--- src/rtl/delay_arb_pkg.sv ---
// Shared types and helpers for the delay-channel arbiter.
//
// Contents:
//   arbState_t        - arbiter FSM state (IDLE, WAIT, ACK), 2 bits
//   DEFAULT_TO_CYCLES - default WAIT timeout in clk cycles
//   DEFAULT_TO_W      - default timeout counter width
//   MAX_N / RR_IDX_W  - widest requester vector the pick helper handles
//   rrPick_t, rrPick  - round-robin pick: first set request at or after a
//                       pointer, wrapping modulo n
package delay_arb_pkg;

  typedef enum logic [1:0] {
    IDLE = 2'd0,
    WAIT = 2'd1,
    ACK  = 2'd2
  } arbState_t;

  localparam int DEFAULT_TO_CYCLES = 200;
  localparam int DEFAULT_TO_W      = 8;

  localparam int MAX_N    = 16;
  localparam int RR_IDX_W = 4;
  localparam int RR_POS_W = RR_IDX_W + 1;

  typedef struct packed {
    logic                valid;
    logic [RR_IDX_W-1:0] idx;
  } rrPick_t;

  // Scans offsets 0..n-1 from ptr. Because ptr < n and the offset < n, the
  // raw position is below 2n, so one conditional subtract is a full modulo.
  function automatic rrPick_t rrPick(input logic [MAX_N-1:0]    reqVec,
                                     input logic [RR_IDX_W-1:0] ptr,
                                     input int                  n);
    rrPick_t             res;
    logic [RR_POS_W-1:0] pos;
    res = '0;
    for (int i = 0; i < MAX_N; i++) begin
      pos = {1'b0, ptr} + RR_POS_W'(i);
      if (pos >= RR_POS_W'(n)) begin
        pos = pos - RR_POS_W'(n);
      end
      if ((i < n) && !res.valid && reqVec[pos[RR_IDX_W-1:0]]) begin
        res.valid = 1'b1;
        res.idx   = pos[RR_IDX_W-1:0];
      end
    end
    return res;
  endfunction

endpackage

--- src/rtl/sync2.sv ---
// Two-flop synchroniser for bringing an asynchronous level into the clk
// domain. Both flops clear to 0 on reset so that a reset delay chain and the
// synchronised copy agree on phase 0.
//
// Ports:
//   clk  - destination clock, rising edge
//   rstn - asynchronous active-low reset
//   d    - asynchronous input (W bits, each bit treated independently)
//   q    - synchronised output, two clk edges behind d
module sync2 #(
  parameter int W = 1
) (
  input  logic         clk,
  input  logic         rstn,
  input  logic [W-1:0] d,
  output logic [W-1:0] q
);

  logic [W-1:0] meta;

  always_ff @(posedge clk or negedge rstn) begin
    if (!rstn) begin
      meta <= '0;
      q    <= '0;
    end else begin
      meta <= d;
      q    <= meta;
    end
  end

endmodule

--- src/rtl/delay_chan_arbiter.sv ---
// Round-robin arbiter sharing one matched-delay channel among N requesters.
//
// Requester side, four-phase handshake: a requester raises req[i] and holds
// it; when its transaction through the delay channel has completed the
// arbiter raises ack[i] (registered, at most one bit high); the requester
// then drops req[i], and the arbiter drops ack[i] on the following edge and
// returns to IDLE. Dropping req[i] before ack is a protocol violation; the
// transaction still finishes and ack[i] shows as a single-cycle pulse.
//
// Channel side, two-phase handshake: every grant toggles dly_req; the chain
// returns that level on dly_done after its matched delay. dly_done is
// synchronised, and the transaction is complete when the synchronised level
// equals dly_req (phase match, no edge detection).
//
// Ports:
//   clk         - system clock, rising edge
//   rstn        - asynchronous active-low reset (also resets the chain)
//   req         - four-phase request levels, one per requester
//   ack         - four-phase acknowledges, one-hot or zero
//   grant_id    - index of the current/last granted requester
//   busy        - high whenever the FSM is not in IDLE
//   dly_req     - two-phase request into the delay chain
//   dly_done    - two-phase done from the delay chain, asynchronous to clk
//   timeout_err - one-cycle pulse when a WAIT has lasted TO_CYCLES cycles
//   dbgState    - current FSM state for observation
//
// TO_W must be wide enough to hold TO_CYCLES, and N must not exceed MAX_N.
module delay_chan_arbiter
  import delay_arb_pkg::*;
#(
  parameter int N         = 4,
  parameter int ID_W      = $clog2(N),
  parameter int TO_CYCLES = DEFAULT_TO_CYCLES,
  parameter int TO_W      = DEFAULT_TO_W
) (
  input  logic            clk,
  input  logic            rstn,
  input  logic [N-1:0]    req,
  output logic [N-1:0]    ack,
  output logic [ID_W-1:0] grant_id,
  output logic            busy,
  output logic            dly_req,
  input  logic            dly_done,
  output logic            timeout_err,
  output logic [1:0]      dbgState
);

  arbState_t       state;
  arbState_t       stateNext;
  logic [N-1:0]    ackNext;
  logic [ID_W-1:0] grantNext;
  logic [ID_W-1:0] rrPtr;
  logic [ID_W-1:0] rrPtrNext;
  logic [ID_W-1:0] grantPlusOne;
  logic            dlyReqNext;
  logic [TO_W-1:0] waitCnt;
  logic [TO_W-1:0] waitCntNext;
  logic            toErrNext;
  logic            toFired;
  logic            toFiredNext;
  logic            doneS;
  logic            phaseMatch;
  rrPick_t         pick;

  sync2 #(.W(1)) uDoneSync (
    .clk  (clk),
    .rstn (rstn),
    .d    (dly_done),
    .q    (doneS)
  );

  assign phaseMatch   = (doneS == dly_req);
  assign pick         = rrPick(MAX_N'(req), RR_IDX_W'(rrPtr), N);
  assign grantPlusOne = (grant_id == ID_W'(N - 1)) ? '0 : grant_id + ID_W'(1);
  assign busy         = (state != IDLE);
  assign dbgState     = state;

  always_ff @(posedge clk or negedge rstn) begin
    if (!rstn) begin
      state       <= IDLE;
      ack         <= '0;
      grant_id    <= '0;
      rrPtr       <= '0;
      dly_req     <= 1'b0;
      waitCnt     <= '0;
      timeout_err <= 1'b0;
      toFired     <= 1'b0;
    end else begin
      state       <= stateNext;
      ack         <= ackNext;
      grant_id    <= grantNext;
      rrPtr       <= rrPtrNext;
      dly_req     <= dlyReqNext;
      waitCnt     <= waitCntNext;
      timeout_err <= toErrNext;
      toFired     <= toFiredNext;
    end
  end

  always_comb begin
    stateNext   = state;
    ackNext     = ack;
    grantNext   = grant_id;
    rrPtrNext   = rrPtr;
    dlyReqNext  = dly_req;
    waitCntNext = waitCnt;
    toErrNext   = 1'b0;
    toFiredNext = toFired;

    unique case (state)
      IDLE: begin
        if (pick.valid) begin
          grantNext   = pick.idx[ID_W-1:0];
          dlyReqNext  = ~dly_req;
          waitCntNext = '0;
          toFiredNext = 1'b0;
          stateNext   = WAIT;
        end
      end

      WAIT: begin
        if (phaseMatch) begin
          ackNext           = '0;
          ackNext[grant_id] = 1'b1;
          stateNext         = ACK;
        end else begin
          if (waitCnt != '1) begin
            waitCntNext = waitCnt + TO_W'(1);
          end
          // The counter equals k-1 on the k-th WAIT edge, so this fires on
          // the TO_CYCLES-th edge after the grant. toFired keeps it to one
          // pulse per transaction even if the counter sits saturated on the
          // compare value. The FSM deliberately stays in WAIT: leaving would
          // strand the chain in the opposite phase.
          if (!toFired && (waitCnt == TO_W'(TO_CYCLES - 1))) begin
            toErrNext   = 1'b1;
            toFiredNext = 1'b1;
          end
        end
      end

      ACK: begin
        if (!req[grant_id]) begin
          ackNext   = '0;
          rrPtrNext = grantPlusOne;
          stateNext = IDLE;
        end
      end

      default: begin
        stateNext = IDLE;
      end
    endcase
  end

endmodule

--- config.mk ---
export PLATFORM = asap7
export DESIGN_NAME = delay_chan_arbiter
export DESIGN_NICKNAME = d
export VERILOG_FILES = /design/src/rtl/delay_arb_pkg.sv /design/src/rtl/sync2.sv /design/src/rtl/delay_chan_arbiter.sv
export SDC_FILE = /design/constraint.sdc
export NUM_CORES = 1
export LEC_CHECK = 0
export BUFFER_PORTS_ARGS = -buffer_cell BUFx2_ASAP7_75t_R
export CORE_AREA = 1.2 1.2 8.2 7.1
export CORNER = WC
export DETAILED_ROUTE_END_ITERATION = 8
export DIE_AREA = 0 0 9.4 8.3
export PLACE_DENSITY = 0.74
export SLEW_MARGIN = 20
export SYNTH_ARGS = -nofsm -noshare
export SYNTH_HDL_FRONTEND = slang
export SYNTH_SLANG_ARGS = --single-unit
export TNS_END_PERCENT = 20
--- constraint.sdc ---
# times in ps, capacitances in fF
create_clock -name clk -period 380 [get_ports clk]
set_input_delay 38 -clock clk [delete_from_list [all_inputs] [get_ports clk]]
set_output_delay 38 -clock clk [all_outputs]
set_load 1 [all_outputs]
# Word-level counts from Yosys, hierarchy flattened
# Cells that the tools add are included.
# totals
register_bits,23
output_inout_bits,11
word_cells,101
# op_classes
addsub,9
n_lt_le_gt_ge,10
eq_ne,12
mux,39
bitwise,2
n_reduce_logical,19
# ops
op,count
2-to-1 mux 4 bit,6
2-to-1 mux 8 bit,3
"less-than comparator 4 x 5 -> 1 bit, second input constant",4
2-to-1 mux 5 bit,4
binary-select mux 1 bit (select 4 bit),4
case mux 8 bit (2 select lines),1
2-to-1 mux 1 bit,12
"!= test 2 bit, second input constant",6
"subtractor 3 x 3 -> 4 bit, second input constant",3
"greater-or-equal comparator 3 bit, second input constant",3
"adder 8 x 1 -> 8 bit, second input constant",1
"== test 8 bit, second input constant",1
2-to-1 mux 2 bit,4
"!= test 8 bit, second input constant",1
case mux 4 bit (2 select lines),1
AND reduction 4 bit,2
"adder 2 x 2 -> 3 bit, second input constant",2
case mux 2 bit (3 select lines),1
AND reduction 3 bit,2
nonzero test 2 bit,3
logical AND 1 bit,5
"== test 2 bit, second input constant",2
zero test 1 bit,4
AND reduction 2 bit,2
13 further kinds,14

# Logic depth before layout (Yosys ltp)
# Gate-level depths: netlist of run 1.
# logic_depth
ltp_word,16
depth_mapped,7
ltp_nobuf,6

# By module
# Synthesis of run 1 repeated with hierarchy kept, for this count alone.
# unflattened
hier_cells,144
hier_area_um2,19.756
# by_module_without_submodules
module,instances,cells_each,area_per_inst_um2,seq_area_each_um2
delay_chan_arbiter,1,139,18.808,7.961
sync2,1,5,0.948,0.758

# Worst setup path before layout of run 1
# Ideal clock, no wire load.
# synth_timing
kind,reg2reg
start,register waitCnt[2]
end,register waitCnt[3]
t_arrival_ps,378.7
setup_slack_ps,-31.7
path_stages_with_launch,8
synth_period_minus_slack_ps,411.7
cell_sequence,DFFASRHQNx1 > OR4x1 > BUFx6f > NOR3x2 > AOI22x1 > NAND2x1 > AO32x1 > BUFx3
# synth_between
elab_chain_len,4
word_cells_on_any_way,7
# synth_lines
element,line_no,text
start: declaration,delay_chan_arbiter.sv:56,logic [TO_W-1:0] waitCnt;
start signal: assignment,delay_chan_arbiter.sv:94,waitCnt <= waitCntNext;
adder 8 x 1 -> 8 bit,delay_chan_arbiter.sv:128,waitCntNext = waitCnt + TO_W'(1);
2-to-1 mux 8 bit,delay_chan_arbiter.sv:127,if (waitCnt != '1) begin
2-to-1 mux 8 bit,delay_chan_arbiter.sv:122,if (phaseMatch) begin
case mux 8 bit (2 select lines),delay_chan_arbiter.sv:110,unique case (state)
# Several ways; a longest one is shown, not always the timed one. The select of a mux whose other input is x is not followed.
# A chain may end at the register's enable or synchronous reset.

# Worst setup path in the final report of run 1
# layout_timing
start,register waitCnt[1]
end,register waitCnt[6]
# The elaborated chain is that of the path after synthesis.

==> results.cfg, run 1 <==
[setup_path]
worstSetupEndpointType = flop
r2r_slack_ps = 0.6
worstPathArrival_ps = 435
r2r-end = waitCnt[6]$_DFFE_PN0P_
r2r_start = waitCnt[1]$_DFFE_PN0P_
cp-start-kind = flop
critPathCapture = waitCnt[6]$_DFFE_PN0P_
crit_start = waitCnt[1]$_DFFE_PN0P_
reg2reg_depth = 6
worstPathMaxFanout = 4
crit_required_ps = 436
criticalPathCategory = reg -> reg

[grt]
grt-ovfl-total = 0
grt_pass1_vias = 1335
track_usage = 0.0594
grt_max_degree = 14
grt_pass1_wl_um = 606

[power]
ir_drop_mv = 4.52
power.total_mw = 0.291
power_density_mw_per_mm2 = 11500
leakage_nw = 239

[detailed_routing]
drt_iter0_drc = 23
vias = 1457
dr.pass1.iters = 2
wire_per_inst_um = 1.44
vias_per_cell = 5.85
ant_nets = 0
drc = 0
wl_um = 359

[placed_design]
numPortBuffers = 17
hpwl_um = 281
place_congestion = 0.492

[clock_network]
cts_buffer_depth = 2
cts-root-buf = BUFx2
clk_latency_ps = 74
cts.sinks = 23
htree_levels = 1
cts_buffers = 3
cts_tree = built
clk_pin_slew_ps = 65

[synth]
synth_area_leaders = DFFASRHQNx1 (44%), AO21x1 (6.2%), NAND2x1 (5.3%)
synth_top_area_share = 0.440
syn_inst = 142
synth_async_sr_flop_share = 1.00
yosysTopAreaCell = DFFASRHQNx1
syn_area_per_cell_um2 = 0.139
synth_seq_cells = 23
synth_area_um2 = 19.8
synth_cell_type_count = 32
synth_common_cells = DFFASRHQNx1 (23), INVx1 (20), AO21x1 (14)
ys.flop_type = DFFASRHQNx1
synth_seq_area_share = 0.440
synth_most_common_cell = DFFASRHQNx1
yosys_warnings = 1

[sta]
final_max_slew_viol_count = 0
fmax_mhz = 2640
setup-violations-final = 0
hold_viol = 0
skew_ps = 8.95
period_share = 0.998
worst_pin_slew_ps = 97.6
hold_ws_ps = 2.26
maxSlewHeadroom = 0.695
finalCriticalPeriod_ps = 379
rsz0062_at_grt = yes

[finish]
layout-drive-gt1-share = 0.343
finish.utilization = 0.642
final_nets = 215
syn_to_final_growth_pct = 27.2
antenna_cells = 0
fillers = 220

[status]
outcome = finished, final reports clean

[die]
start_util = 0.505
die_w_um = 9.40
io_pins = 18
rows = 21
die_y_um = 8.30
die-area_um2 = 78.0
core_um2 = 39.2

[run]
cap_viol_max_count = 0

[worst_hold_path]
hp-class = in -> async
==> where the power goes <==
group	internal (mW)	total, mW	switching (mW)
clock network	0.0150	0.0323	0.0172
registers	0.0716	0.0902	0.0185
logic	0.0846	0.168	0.0835
==> placed cells by master (no fill, tap or decap), drive strengths merged <==
master / netlist / routed
NAND2: 12 / 12
AOI21: 4 / 4
OR5: 1 / 1
OA211: 3 / 3
OR4: 8 / 8
NOR3: 1 / 1
AOI22: 2 / 2
OAI21: 7 / 7
OAI22: 1 / 1
OR3: 5 / 5
NOR2: 8 / 8
AND2: 6 / 6
BUF: 4 / 47
DFFASRHQN: 23 / 23
AO32: 2 / 2
OR2: 3 / 3
AND3: 3 / 3
OA22: 1 / 1
XNOR2: 3 / 3
INV: 23 / 23
OA21: 3 / 3
AO221: 2 / 2
TIEHI: 1 / 23
AO21: 16 / 16
==> cells by family after synthesis <==
kind of cell / count (synthesis) / synth area share
XOR/XNOR: 3 / 0.0250
AND/OR/NAND/NOR: 47 / 0.233
AO/OA/AOI/OAI: 41 / 0.226
other: 1 / 0.00221
flip-flops: 23 / 0.440
buffers and inverters: 27 / 0.0736
==> worst min-delay path by stage <==
stage | from | endpoint | slack (ps) | depth (start not counted)
finish | rstn | dbgState[0]$_DFFE_PN0P_ | 2 | 3
global route | dly_done | uDoneSync.meta$_DFF_PN0_ | 0.3 | 3
CTS | rstn | timeout_err$_DFF_PN0_ | 0.8 | 3
detailed placement | dly_done | uDoneSync.meta$_DFF_PN0_ | 46 | 1
global placement | dly_done | uDoneSync.meta$_DFF_PN0_ | 45 | 1
floorplan | rstn | ack[0]$_DFFE_PN0P_ | 10 | 0
==> routing by layer <==
metal | share of wire | track usage | wire length [um] | vias up
M1 | - | - | - | 585
M2 | 0.39 | 0.142 | 141 | 789
M3 | 0.48 | 0.114 | 172 | 73
M4 | 0.097 | 0.0183 | 35 | 10
M5 | 0.025 | 0.0161 | 9 | 0
M6 | 0 | 0 | 0 | 0
M7 | 0 | 0 | 0 | -
==> cell type report <==
class                   instances  area (um^2)  area share
clock buffers                   4        0.423      0.0168
inverters                      23         1.06      0.0423
multi-input cells              91         9.58       0.380
flip-flops and latches         23         8.72       0.346
well taps                      42         1.22      0.0486
tie cells                      23         1.01      0.0400
repair buffers                 43         3.16       0.126
==> through the flow <==
stage	instances	area, um^2	TNS (ps)	setup WS (ps)
after CTS	247	25.0	0	0.863
after detailed placement	236	24.1	-17.2	-7.24
final	249	25.2	0	0.639
after global placement	236	24.1	0	1.88
after floorplan	164	20.8	-54.6	-26.5
after global routing	249	25.2	-24.2	-8.81
==> sequential cells by signal, summed over array words and instances (netlist names) <==
name / cells
dbgState: 2
rrPtr: 2
toFired: 1
uDoneSync.q: 1
dly_req: 1
uDoneSync.meta: 1
grant_id: 2
timeout_err: 1
waitCnt: 8
ack: 4
==> worst max-delay path, cell delays in order (launching register included) <==
cell         delay [ps]
DFFASRHQNx1         112
OR4x1                88
BUFx3                48
NOR2x1               16
AND3x1               36
AO221x1              36
AO21x2               24
==> what timing repair did <==
item                                    CTS  global route
pin swaps                                 1             4
hold endpoints to repair                 24             0
setup buffers                             2             2
gates resized for setup                   2             0
endpoints found under the setup margin    4             5
cloned                                    0             0
hold buffers                              5             0
No activity file was read; power rests on OpenSTA's default activity.
==> inputs of run 2 (changes only) <==
--- a/config.mk
+++ b/config.mk
@@ -5,12 +5,13 @@
 export SDC_FILE = /design/constraint.sdc
 export NUM_CORES = 1
 export LEC_CHECK = 0
+export ABC_AREA = 1
 export BUFFER_PORTS_ARGS = -buffer_cell BUFx2_ASAP7_75t_R
-export CORE_AREA = 1.2 1.2 8.2 7.1
+export CORE_AREA = 1.2 1.2 8.9 7.6
 export CORNER = WC
 export DETAILED_ROUTE_END_ITERATION = 8
-export DIE_AREA = 0 0 9.4 8.3
-export PLACE_DENSITY = 0.74
+export DIE_AREA = 0 0 10.1 8.8
+export PLACE_DENSITY = 0.76
 export SLEW_MARGIN = 20
 export SYNTH_ARGS = -nofsm -noshare
 export SYNTH_HDL_FRONTEND = slang
==> results.cfg, run 2 <==
[finish]
largest-register = waitCnt
fillers = 268
fin_area_um2 = 32.3
top_regs = waitCnt: 8 flops, ack: 4 flops
largest_reg_flops = 8
seq_area_um2 = 8.72
layout-drive-gt1-share = 0.357
layout_common_cells = BUFx2 (54), OAI21x1 (33), INVx1 (29), DFFASRHQNx1 (23), TIEHIx1 (23)
antenna_cells = 0
final_common_cell = BUFx2
multi_input_area_um2 = 14.4
final_nets = 285
syn_to_final_growth_pct = 29.7

[clock_network]
htree_levels = 1
cts_tree = built
cts_buffer_depth = 2
clk_pin_slew_ps = 64
cts-root-buf = BUFx2
cts_buffers = 3
cts.sinks = 23
clk_latency_ps = 73

[die]
io_pins = 18
core_um2 = 47.3
die_y_um = 8.80
start_util = 0.527
die-area_um2 = 88.9
rows = 23
die_w_um = 10.1

[power]
switching_share = 0.491
intPower_mw = 0.205
p_comb_frac = 0.725
power_frac_clock = 0.064
power.total_mw = 0.402
power_density_mw_per_mm2 = 12500
pwr-share-seq = 0.211
p_sw_mw = 0.197
ir_drop_mv = 6.18
leakage_nw = 318

[sta]
skew_ps = 7.55
hold_viol = 0
final_max_slew_viol_count = 0
setup-violations-final = 13
hold_ws_ps = 0.276
fmax_mhz = 2500
worst_pin_slew_ps = 156
maxSlewHeadroom = 0.513
rsz0062_at_grt = yes
period_share = 1.05
fin_ws_ps = -20.0
finalCriticalPeriod_ps = 400

[grt]
track_usage = 0.0656
grt_max_degree = 24
grt_pass1_wl_um = 761
grt-ovfl-total = 0
grt_pass1_vias = 1708

[placed_design]
dpl_cell_area_um2 = 30.8
numPortBuffers = 17
hpwl_um = 356
place_congestion = 0.540

[synth]
synth_common_cells = OAI21x1 (33), INVx1 (31), NAND2x1 (29)
synth_async_sr_flop_share = 1.00
synth_area_leaders = DFFASRHQNx1 (35%), OAI21x1 (15%), NAND2x1 (10%)
ys.flop_type = DFFASRHQNx1
syn_inst = 195
synth_area_um2 = 24.9
syn_area_per_cell_um2 = 0.128
synth_seq_area_share = 0.350
synth_top_area_share = 0.350
synth_seq_cells = 23
synth_most_common_cell = OAI21x1
yosys_warnings = 1
yosysTopAreaCell = DFFASRHQNx1
synth_cell_type_count = 27

[detailed_routing]
wire_per_inst_um = 1.40
m3_length_um = 209
drc = 0
m2_length_um = 186
drt_iter0_drc = 42
wl_um = 451
wl_m4_um = 45
ant_nets = 0
vias = 1895
vias_per_cell = 5.87
dr.pass1.iters = 3

[setup_path]
criticalPathCategory = reg -> reg
worstSetupEndpointType = flop
cp-start-kind = flop
path_buf_inv = 2
path_cells = BUFx6f, NAND2x2, OAI21x1, NOR2x2, NAND2x1, AOI21x1, BUFx6f, OAI21x1, NAND2x1
max_stage_delay_ps = 116
worstPathArrival_ps = 446
cpMaxStageDelayCell = DFFASRHQNx1
crit_required_ps = 426
worstPathMaxFanout = 8
crit_family = flip-flops

[worst_hold_path]
hp-class = in -> async

[run]
cap_viol_max_count = 0

[status]
violations = negative setup slack
outcome = finished with violations
-- run 2: changes by cell type after synthesis, sizes merged, moves of 5 or more --
cell and delta:
AO21 -10, INV +15, NAND2 +20, NOR2 +19, OAI21 +26, XOR2 +5
-- run 2: worst paths after layout --
path / from / endpoint / slack (ps) / cells after the start
max: rrPtr[0]$_DFFE_PN0P_ / waitCnt[5]$_DFFE_PN0P_ / -20 / 9
min: rstn / dly_req$_DFFE_PN0P_ / 0.3 / 2
max reg2reg: rrPtr[0]$_DFFE_PN0P_ / waitCnt[5]$_DFFE_PN0P_ / -20 / 9
min reg2reg: uDoneSync.meta$_DFF_PN0_ / uDoneSync.q$_DFF_PN0_ / 67 / 1
max in group asynchronous: rstn / timeout_err$_DFF_PN0_ / 338 / 2
min in group clk: dly_done / uDoneSync.meta$_DFF_PN0_ / 7 / 3
-- run 2: kinds of logic after synthesis --
group / after synthesis / share of synthesized area
buffers and inverters: 41 / 0.0925
DFF: 23 / 0.350
AOI/OAI and AO/OA: 48 / 0.222
and+or+nand+nor: 77 / 0.302
xor gates and xnor gates: 5 / 0.0322
other: 1 / 0.00176
-- run 2: power by group through the flow --
stage	clock, mW	sequential [mW]	combinational [mW]
after floorplan	0	0.0856	0.198
after global placement	0	0.0859	0.268
after detailed placement	0	0.0860	0.270
after CTS	0.0259	0.0849	0.288
after global routing	0.0279	0.0863	0.307
final	0.0256	0.0849	0.292
-- run 2: per-layer routing --
metal | GRT usage | vias to the layer above | part of all wire
M1 | - | 753 | -
M2 | 0.173 | 1035 | 0.41
M3 | 0.119 | 96 | 0.46
M4 | 0.0163 | 11 | 0.10
M5 | 0.0115 | 0 | 0.020
M6 | 0 | 0 | 0
M7 | 0 | - | 0
-- run 2: area by class of cell --
class | instances | area share
Sequential cell | 23 | 0.270
Inverter | 38 | 0.0578
Timing Repair Buffer | 59 | 0.146
Multi-Input combinational cell | 130 | 0.444
Clock buffer | 4 | 0.00903
Tap cell | 46 | 0.0415
Tie cell | 23 | 0.0311
-- run 2: metrics by stage --
stage	setup TNS, ps	utilization	worst slack, ps	std cells
finish	-176	0.683	-20.0	323
global route	-315	0.683	-30.9	323
CTS	-147	0.679	-16.7	322
detailed placement	-126	0.651	-13.9	312
global placement	-82.2	0.651	-8.91	312
floorplan	-272	-	-30.1	217
-- run 2: timing repair --
item,in CTS,in global routing
gates resized for setup,13,3
hold buffers,3,0
hold endpoints to repair,24,0
setup buffers,2,1
pin swaps,11,5
cloned,1,0
setup endpoints to repair,11,16
